**config.mk**
```make
export PLATFORM = asap7
export DESIGN_NAME = mips_gpio_port
export DESIGN_NICKNAME = d
export VERILOG_FILES = /design/src/rtl/mips_gpio_port.sv
export SDC_FILE = /design/constraint.sdc
export NUM_CORES = 1
export LEC_CHECK = 0
export BUFFER_PORTS_ARGS = -buffer_cell BUFx2_ASAP7_75t_R
export CAP_MARGIN = 20
export CORE_MARGIN = 1
export CORE_UTILIZATION = 24
export CORNER = BC
export DETAILED_ROUTE_END_ITERATION = 16
export GPL_TIMING_DRIVEN = 0
export PLACE_DENSITY = 0.53
export REMOVE_ABC_BUFFERS = 1
export SYNTH_ARGS = -nofsm -noshare
export SYNTH_HDL_FRONTEND = slang
export SYNTH_SLANG_ARGS = --single-unit
```
**constraint.sdc**
```tcl
# times in ps, capacitances in fF
create_clock -name clk -period 370 [get_ports clk]
set_input_delay 92.5 -clock clk [delete_from_list [all_inputs] [get_ports clk]]
set_output_delay 92.5 -clock clk [all_outputs]
set_load 2 [all_outputs]
```
**src/rtl/mips_gpio_port.sv**
```systemverilog
// mips_gpio_port: register-mapped GPIO for the multicycle MIPS data bus.
//   addr 0 OUT (rw, drives GPIO_o), 1 IN (ro, filtered pins),
//   addr 2 EDGE (sticky rising-edge flags, write-1-to-clear), 3 MASK (irq enables).
// Optional feature: define MIPS_GPIO_DEBOUNCE_EN to build the tick-sampled
// debouncer in front of IN (DebounceCycles sets the tick period).

// Per-pin front end: synchroniser chain, IN flop and rise detect.
// The IN flop is the last synchroniser stage, so a pin reaches IN after
// SyncStages edges and the edge flag fires on the same edge.
module mips_gpio_pin #(
  parameter int SyncStages = 2
) (
  input  logic clk,
  input  logic reset,
`ifdef MIPS_GPIO_DEBOUNCE_EN
  input  logic tick,
`endif
  input  logic pin,
  output logic in_q,
  output logic rise
);
  localparam int SW = SyncStages - 1;

  logic [SW-1:0] sync_r;
  logic          sync;
  logic          in_nxt;

  assign sync = sync_r[SW-1];

  // synchroniser shift chain, clears on reset so no edge is seen from reset
  always_ff @(posedge clk or negedge reset)
    if (!reset) sync_r <= '0;
    else        sync_r <= SW'({sync_r, pin});

`ifdef MIPS_GPIO_DEBOUNCE_EN
  logic hist_q;

  // previous tick sample of the synchronised pin
  always_ff @(posedge clk or negedge reset)
    if (!reset)    hist_q <= 1'b0;
    else if (tick) hist_q <= sync;

  // accept a new level only when two consecutive tick samples agree
  always_comb begin
    in_nxt = in_q;
    if (tick && (sync == hist_q) && (sync != in_q)) in_nxt = sync;
  end
`else
  assign in_nxt = sync;
`endif

  // filtered pin state
  always_ff @(posedge clk or negedge reset)
    if (!reset) in_q <= 1'b0;
    else        in_q <= in_nxt;

  assign rise = in_nxt & ~in_q;
endmodule

module mips_gpio_port #(
  parameter int DataWidth      = 32,
  parameter int GpioWidth      = 8,
  parameter int SyncStages     = 2,
  parameter int DebounceCycles = 50000
) (
  input  logic                 clk,
  input  logic                 reset,
  input  logic                 sel,
  input  logic                 we,
  input  logic [1:0]           addr,
  input  logic [DataWidth-1:0] wdata,
  output logic [DataWidth-1:0] rdata,
  output logic                 rvalid,
  input  logic [GpioWidth-1:0] GPIO_i,
  output logic [GpioWidth-1:0] GPIO_o,
  output logic                 irq
);
  localparam logic [1:0] A_OUT = 2'd0, A_IN = 2'd1, A_EDGE = 2'd2, A_MASK = 2'd3;

  logic [GpioWidth-1:0] out_q, mask_q, edge_q, edge_d, in_q, rise, w1c, rd_mux, wd;
  logic                 wr, rd;

  assign wr = sel & we;
  assign rd = sel & ~we;
  assign wd = wdata[GpioWidth-1:0];

  if (DataWidth > GpioWidth) begin : g_wd_hi
    logic unused_wdata;
    assign unused_wdata = ^wdata[DataWidth-1:GpioWidth];
  end

`ifdef MIPS_GPIO_DEBOUNCE_EN
  localparam int CW = (DebounceCycles > 1) ? $clog2(DebounceCycles) : 1;
  logic [CW-1:0] pre_q;
  logic          tick;

  assign tick = (pre_q == CW'(DebounceCycles - 1));

  // shared prescaler, wraps at terminal count
  always_ff @(posedge clk or negedge reset)
    if (!reset)    pre_q <= '0;
    else if (tick) pre_q <= '0;
    else           pre_q <= pre_q + 1'b1;

  mips_gpio_pin #(.SyncStages(SyncStages)) u_pin [GpioWidth-1:0] (
    .clk(clk), .reset(reset), .tick(tick), .pin(GPIO_i), .in_q(in_q), .rise(rise));
`else
  mips_gpio_pin #(.SyncStages(SyncStages)) u_pin [GpioWidth-1:0] (
    .clk(clk), .reset(reset), .pin(GPIO_i), .in_q(in_q), .rise(rise));
`endif

  // a fresh rise on the same edge as a W1C keeps the flag set
  assign w1c    = (wr && addr == A_EDGE) ? wd : '0;
  assign edge_d = (edge_q & ~w1c) | rise;

  // read mux over current register contents
  always_comb begin
    rd_mux = '0;
    case (addr)
      A_OUT:  rd_mux = out_q;
      A_IN:   rd_mux = in_q;
      A_EDGE: rd_mux = edge_q;
      A_MASK: rd_mux = mask_q;
      default: rd_mux = '0;
    endcase
  end

  // control registers and edge flags
  always_ff @(posedge clk or negedge reset)
    if (!reset) begin
      out_q  <= '0;
      mask_q <= '0;
      edge_q <= '0;
    end else begin
      edge_q <= edge_d;
      if (wr && addr == A_OUT)  out_q  <= wd;
      if (wr && addr == A_MASK) mask_q <= wd;
    end

  // registered read port: rdata holds, rvalid pulses one cycle per read
  always_ff @(posedge clk or negedge reset)
    if (!reset) begin
      rdata  <= '0;
      rvalid <= 1'b0;
    end else begin
      rvalid <= rd;
      if (rd) rdata <= DataWidth'(rd_mux);
    end

  // interrupt, one edge behind EDGE/MASK
  always_ff @(posedge clk or negedge reset)
    if (!reset) irq <= 1'b0;
    else        irq <= |(edge_q & mask_q);

  assign GPIO_o = out_q;
endmodule

```
==> results of run 1 <==
[cell usage in the layout, fill, tap and decap left out, types with 3 or more instances in the layout]
master / netlist / layout
DFFASRHQNx1: 50 / 50
TIEHIx1: 1 / 50
INVx1: 42 / 42
BUFx2: 26 / 40
TIELOx1: 1 / 24
NAND2x1: 20 / 20
AO21x1: 16 / 16
OA211x2: 16 / 16
OAI22x1: 12 / 12
AND4x1: 9 / 9
AND3x1: 8 / 8
OA31x2: 8 / 8
NOR2x1: 5 / 5
AO21x2: 5 / 5
BUFx4: 0 / 5
OA21x2: 3 / 3
[through the flow]
stage | total power, uW | cells | util (%) | worst slack (ps) | hold WS, ps
2_1_floorplan | 300 | 273 | - | 177 | 35.6
6_report | 459 | 410 | 28.6 | 132 | 36.9
3_5_place_dp | 339 | 402 | 28.0 | 88.6 | 37.1
4_1_cts | 464 | 410 | 28.6 | 137 | 37.0
5_1_grt | 475 | 410 | 28.6 | 126 | 38.1
3_3_place_gp | 338 | 402 | 28.0 | 89.9 | 36.9
[kinds of logic after synthesis]
| group | Yosys count | synth area share [%] |
|---|---|---|
| buffers and inverters | 78 | 14.2 |
| AND/OR/NAND/NOR | 46 | 12.0 |
| other | 2 | 0.242 |
| AO/OA/AOI/OAI | 60 | 21.0 |
| flip-flops | 50 | 52.5 |
[area by class of cell]
class / instances / area (um2)
Timing Repair Buffer: 39 / 2.84
Fill cell: 716 / 106
Tie cell: 74 / 3.24
Clock buffer: 7 / 0.816
Tap cell: 90 / 2.62
Clock inverter: 1 / 0.102
Sequential cell: 50 / 19.0
Inverter: 43 / 1.92
Multi-Input combinational cell: 106 / 11.9
[sequential cells by signal, summed over array words and instances (netlist names)]
signal and count:
GPIO_o 8, edge_q 8, mask_q 8, rdata 8, u_pin.in_nxt 8, u_pin.in_q 8, irq 1, rvalid 1
[metal layers]
layer | wire [um] | share of wire, % | vias up | global-route usage [%]
M4 | 58 | 7.8 | 43 | 2.35
M1 | - | - | 843 | -
M7 | 0 | 0 | - | 0
M6 | 0 | 0 | 0 | 0
M5 | 37 | 5.0 | 0 | 1.71
M3 | 361 | 48 | 133 | 8.82
M2 | 287 | 39 | 1278 | 9.31
[how the worst min path moves through the flow]
stage | start | end | slack [ps] | depth (start not counted)
floorplan | u_pin[6].in_nxt | u_pin[6].in_q | 36 | 1
global placement | u_pin[6].in_nxt | u_pin[6].in_q | 37 | 1
detailed placement | u_pin[6].in_nxt | u_pin[6].in_q | 37 | 1
CTS | u_pin[6].in_nxt | u_pin[6].in_q | 37 | 1
global route | u_pin[4].in_nxt | u_pin[4].in_q | 38 | 1
finish | u_pin[6].in_nxt | u_pin[6].in_q | 37 | 1
[worst register-to-register path: stages (launching register included)]
cell and delay (ps):
DFFASRHQNx1 55, NAND2x1 15, OA211x2 23, OA31x2 20
[power breakdown]
part / internal, uW / leakage [uW] / total [uW] / switching, uW
sequential: 201 / 0.00601 / 218 / 17.7
clock: 56.5 / 0.000734 / 126 / 69.4
combinational: 52.8 / 0.0107 / 114 / 61.5
total: 310 / 0.0174 / 459 / 149
==> flow_metrics.env, run 1 <==
export IMPL_status="finished, final reports clean"
export IMPL_detail_route_antenna_nets=0
export IMPL_grt_usage_pct=4.52
export IMPL_fin_setup_tns_ps=0
export IMPL_syn_area_per_cell_um2=0.153
export IMPL_worstPathRequired_ps=401
export IMPL_drt_pass1_iter_count=3
export IMPL_num_rows=45
export IMPL_die_x_um=14.3
export IMPL_grt_max_degree=51
export IMPL_setup_viol=0
export IMPL_wl_per_cell_um=1.82
export IMPL_cap_viol_max_count=0
export IMPL_vias=2297
export IMPL_crit_start="addr[1]"
export IMPL_grt_overflow_total=0
export IMPL_viasPerCell=5.60
export IMPL_cts_htree_levels=2
export IMPL_rr_worst_depth=3
export IMPL_grt_pass1_vias=2056
export IMPL_async_flop_share_pct=100
export IMPL_fmax_mhz=4200
export IMPL_worst_path_max_fanout=42
export IMPL_synth_common_cells="DFFASRHQNx1, INVx1, BUFx2"
export IMPL_cp_top_family="simple AND/OR/NAND/NOR gates"
export IMPL_r2r_start="edge_q[3]"
export IMPL_yosysWarnings=1
export IMPL_rsz0062_at_grt="no"
export IMPL_crit_path_end="GPIO_o[3]"
export IMPL_finalCritPeriodShare_pct=64.3
export IMPL_worstSetupEndpointType="flop"
export IMPL_hold_buffers=0
export IMPL_ctsResizeCount=0
export IMPL_clk_pin_slew_ps=21
export IMPL_ys_ff_latch=50
export IMPL_wirelength_um=745
export IMPL_area_delta_synth_final_pct=17.5
export IMPL_timing_rr_end="rdata[3]"
export IMPL_power_density_nw_per_um2=10800
export IMPL_place_gp_congestion=0.520
export IMPL_critical_path_max_stage_delay_ps=50
export IMPL_p_leak_uw=0.0174
export IMPL_drc=0
export IMPL_synth_seq_area_share_pct=52.5
export IMPL_start_util_pct=24.3
export IMPL_clk_latency_ps=46
export IMPL_synth_area_leaders="DFFASRHQNx1, BUFx2, OA211x2"
export IMPL_placed_cell_area_um2=41.5
export IMPL_min_path_type="reg -> reg"
export IMPL_num_antenna_cells=0
export IMPL_r2r_setup_slack_ps=247
export IMPL_finClkSkew_ps=3.34
export IMPL_netlist_area_um2=36.1
export IMPL_ys_types=23
export IMPL_first_iter_violations=46
export IMPL_cp_buffers_inverters=1
export IMPL_io_pins=88
export IMPL_dp_hpwl_um=507
export IMPL_die_h_um=14.3
export IMPL_period_needed_ps=238
export IMPL_cp_depth=4
export IMPL_synth_most_common_cell="DFFASRHQNx1"
export IMPL_fin_area_um2=42.4
export IMPL_critical_path_class="in -> reg"
export IMPL_coreArea_um2=148
export IMPL_tightestPinTransition_ps=174
export IMPL_clk_path_buf_depth=2
export IMPL_crit_chain="BUFx2 > NOR2x2 > NAND2x1 > AO21x1"
export IMPL_root_buffer="BUFx4"
export IMPL_final_nets=365
export IMPL_yosysTopAreaCellShare_pct=52.5
export IMPL_cts_setup_buffers=0
export IMPL_drive_above_1_share_pct=25.9
export IMPL_slew_headroom_pct=45.7
export IMPL_port_buffers=39
export IMPL_cts_buffers=5
export IMPL_slowest_stage="BUFx2"
export IMPL_max_vdd_ir_drop_mv=2.83
export IMPL_maxSlewViolCount=0
export IMPL_die_area_um2=203
export IMPL_synth_top_area_cell="DFFASRHQNx1"
export IMPL_cp_start_kind="input port"
export IMPL_cts_tree="built"
export IMPL_postSynthCellCount=236
export IMPL_hold_viol=0
export IMPL_ys_flop_type="DFFASRHQNx1"
export IMPL_critPathArrivalTime_ps=269
export IMPL_grt_first_pass_wirelength_um=1130
export IMPL_clkSinkCount=50
Note: power is estimated with default switching activity, not from simulation.
==> run 2, diff against run 1 <==
--- a/config.mk
+++ b/config.mk
@@ -5,6 +5,7 @@
 export SDC_FILE = /design/constraint.sdc
 export NUM_CORES = 1
 export LEC_CHECK = 0
+export ABC_AREA = 1
 export BUFFER_PORTS_ARGS = -buffer_cell BUFx2_ASAP7_75t_R
 export CAP_MARGIN = 20
 export CORE_MARGIN = 1
@@ -12,7 +13,7 @@
 export CORNER = BC
 export DETAILED_ROUTE_END_ITERATION = 16
 export GPL_TIMING_DRIVEN = 0
-export PLACE_DENSITY = 0.53
+export PLACE_DENSITY = 0.54
 export REMOVE_ABC_BUFFERS = 1
 export SYNTH_ARGS = -nofsm -noshare
 export SYNTH_HDL_FRONTEND = slang
==> constraint.sdc (replaced) <==
# times in ps, capacitances in fF
create_clock -name clk -period 200 [get_ports clk]
set_input_delay 50 -clock clk [delete_from_list [all_inputs] [get_ports clk]]
set_output_delay 50 -clock clk [all_outputs]
set_load 2 [all_outputs]
==> run 2 against run 1 <==
Compared with the run above: sequential share of layout area fell by 1.6 points; design area rose by 3.8%; first-iteration DRC count fell by 41%; register-to-register slack worse by 160 ps; global-route usage fell by 0.26 points; critical path depth decreased by 2; count of clock-buffer cells in the layout stayed put; core utilization rose by 0.69 points; non-clock buffer count grew 2; synthesized cell count up 2.5%; sequential cell count unchanged; highest routed layer unchanged.
==> flow_metrics.env, run 2 <==
export IMPL_fmax_mhz=5700
export IMPL_ys_types=24
export IMPL_synth_area_leaders="DFFASRHQNx1, NOR3x1, NAND2x1"
export IMPL_start_util_pct=24.6
export IMPL_rr_worst_depth=3
export IMPL_grt_usage_pct=4.27
export IMPL_p_leak_uw=0.0184
export IMPL_drt_pass1_iter_count=4
export IMPL_finClkSkew_ps=3.72
export IMPL_cp_start_kind="flop"
export IMPL_die_x_um=14.4
export IMPL_setup_ws_ps=24.7
export IMPL_status="finished, final reports clean"
export IMPL_critPathArrivalTime_ps=125
export IMPL_hold_depth=1
export IMPL_final_cell_mix="DFFASRHQNx1, TIEHIx1, BUFx2"
export IMPL_setup_viol=0
export IMPL_yosysWarnings=1
export IMPL_finalCritPeriodShare_pct=87.7
export IMPL_grt_max_degree=51
export IMPL_utilization_pct=29.3
export IMPL_synth_top_area_cell="DFFASRHQNx1"
export IMPL_slew_headroom_pct=46.5
export IMPL_grt_pass1_vias=2095
export IMPL_worstSetupEndpointType="output pin"
export IMPL_wirelength_um=688
export IMPL_pre_cts_ws_ps=-9.94
export IMPL_max_vdd_ir_drop_mv=4.26
export IMPL_postSynthCellCount=242
export IMPL_clk_latency_ps=45
export IMPL_power_density_nw_per_um2=19600
export IMPL_coreArea_um2=150
export IMPL_clkSinkCount=50
export IMPL_rsz0062_at_grt="no"
export IMPL_async_flop_share_pct=100
export IMPL_min_from="GPIO_i[4]"
export IMPL_synth_seq_area_share_pct=51.3
export IMPL_area_delta_synth_final_pct=19.1
export IMPL_critical_path_class="reg -> out"
export IMPL_cts_htree_levels=2
export IMPL_ys_flop_type="DFFASRHQNx1"
export IMPL_grt_overflow_total=0
export IMPL_cts_buffers=5
export IMPL_ctsResizeCount=0
export IMPL_cap_viol_max_count=0
export IMPL_num_rows=45
export IMPL_root_buffer="BUFx4"
export IMPL_grt_first_pass_wirelength_um=1100
export IMPL_r2r_setup_slack_ps=86
export IMPL_fill_cells=728
export IMPL_min_path_type="in -> reg"
export IMPL_yosysTopAreaCellShare_pct=51.3
export IMPL_worst_path_max_fanout=3
export IMPL_num_antenna_cells=0
export IMPL_dp_hpwl_um=507
export IMPL_syn_area_per_cell_um2=0.153
export IMPL_multi_input_area_um2=13.8
export IMPL_synth_most_common_cell="DFFASRHQNx1"
export IMPL_drc=0
export IMPL_vias=2187
export IMPL_worstPathRequired_ps=150
export IMPL_tightestPinTransition_ps=171
export IMPL_first_iter_violations=27
export IMPL_hold_path_end="u_pin[4].in_nxt"
export IMPL_detail_route_antenna_nets=0
export IMPL_viasPerCell=5.21
export IMPL_maxSlewViolCount=0
export IMPL_wl_per_cell_um=1.64
export IMPL_clk_pin_slew_ps=23
export IMPL_hold_viol=0
export IMPL_cts_tree="built"
export IMPL_r2r_start="edge_q[7]"
export IMPL_die_area_um2=208
export IMPL_final_nets=376
export IMPL_register_area_um2=19.0
export IMPL_cts_setup_buffers=0
export IMPL_io_pins=88
export IMPL_drive_above_1_share_pct=21.2
export IMPL_place_gp_congestion=0.513
export IMPL_die_h_um=14.4
export IMPL_clk_path_buf_depth=2
export IMPL_ys_ff_latch=50
export IMPL_netlist_area_um2=37.0
export IMPL_crit_start="GPIO_o[7]"
export IMPL_synth_common_cells="DFFASRHQNx1, INVx1, NAND2x1"
export IMPL_period_needed_ps=175
export IMPL_port_buffers=39
export IMPL_timing_rr_end="irq"
-- run 2: area by class of cell --
type / instances / area share [%]
Tie cell: 74 / 7.35
Tap cell: 90 / 5.96
Timing Repair Buffer: 41 / 6.79
Clock buffer: 7 / 2.22
Inverter: 32 / 3.28
Multi-Input combinational cell: 126 / 31.4
Sequential cell: 50 / 43.0
-- run 2: through the flow --
stage	total power, uW	setup TNS (ps)	instance area [um2]	instances	hold WS [ps]
4_1_cts	872	0	43.9	418	1.63
6_report	863	0	44.0	420	3.16
5_1_grt	899	0	44.0	420	0.215
3_3_place_gp	630	-87.2	42.9	411	33.6
2_1_floorplan	562	0	37.4	282	32.8
3_5_place_dp	631	-83.6	42.9	411	33.6
-- run 2: critical path, stage by stage, from the launching register on --
cell and delay [ps]:
DFFASRHQNx1 54, INVx1 10, BUFx2 16
-- run 2: worst max path at each step --
stage / to / slack [ps] / depth (start not counted)
after floorplan: rdata[0] / 41 / 5
after detailed placement: mask_q[2] / -10 / 5
after global routing: GPIO_o[7] / 18 / 2
after CTS: GPIO_o[5] / 23 / 2
after global placement: mask_q[2] / -11 / 5
final: GPIO_o[7] / 25 / 2
-- run 2: repair_timing --
action                                  4_1_cts  5_1_grt
endpoints found under the setup margin        0        0
hold buffers                                  0        2
hold endpoints to repair                      0        2
-- run 2: where the power goes --
part | internal, uW | leakage (uW) | switching, uW
Sequential | 375 | 0.00607 | 42.2
Clock | 128 | 0.000837 | 116
Combinational | 84.0 | 0.0115 | 118
-- run 2: per-layer routing --
layer	routed length, um	GRT usage, %	vias to the layer above
M6	0	0	0
M7	0	0	-
M2	286	10.0	1191
M1	-	-	839
M3	304	7.50	125
M5	31	1.66	0
M4	66	1.89	32
-- run 2: cells by family (layout without fill, tap and decap cells) --
kind of cell	count (synthesis)	after routing	share of synthesized area, %
compound gates	48	48	14.9
buf+inv	64	80	11.2
flops	50	50	51.3
other cells	2	74	0.237
simple gates	78	78	22.4
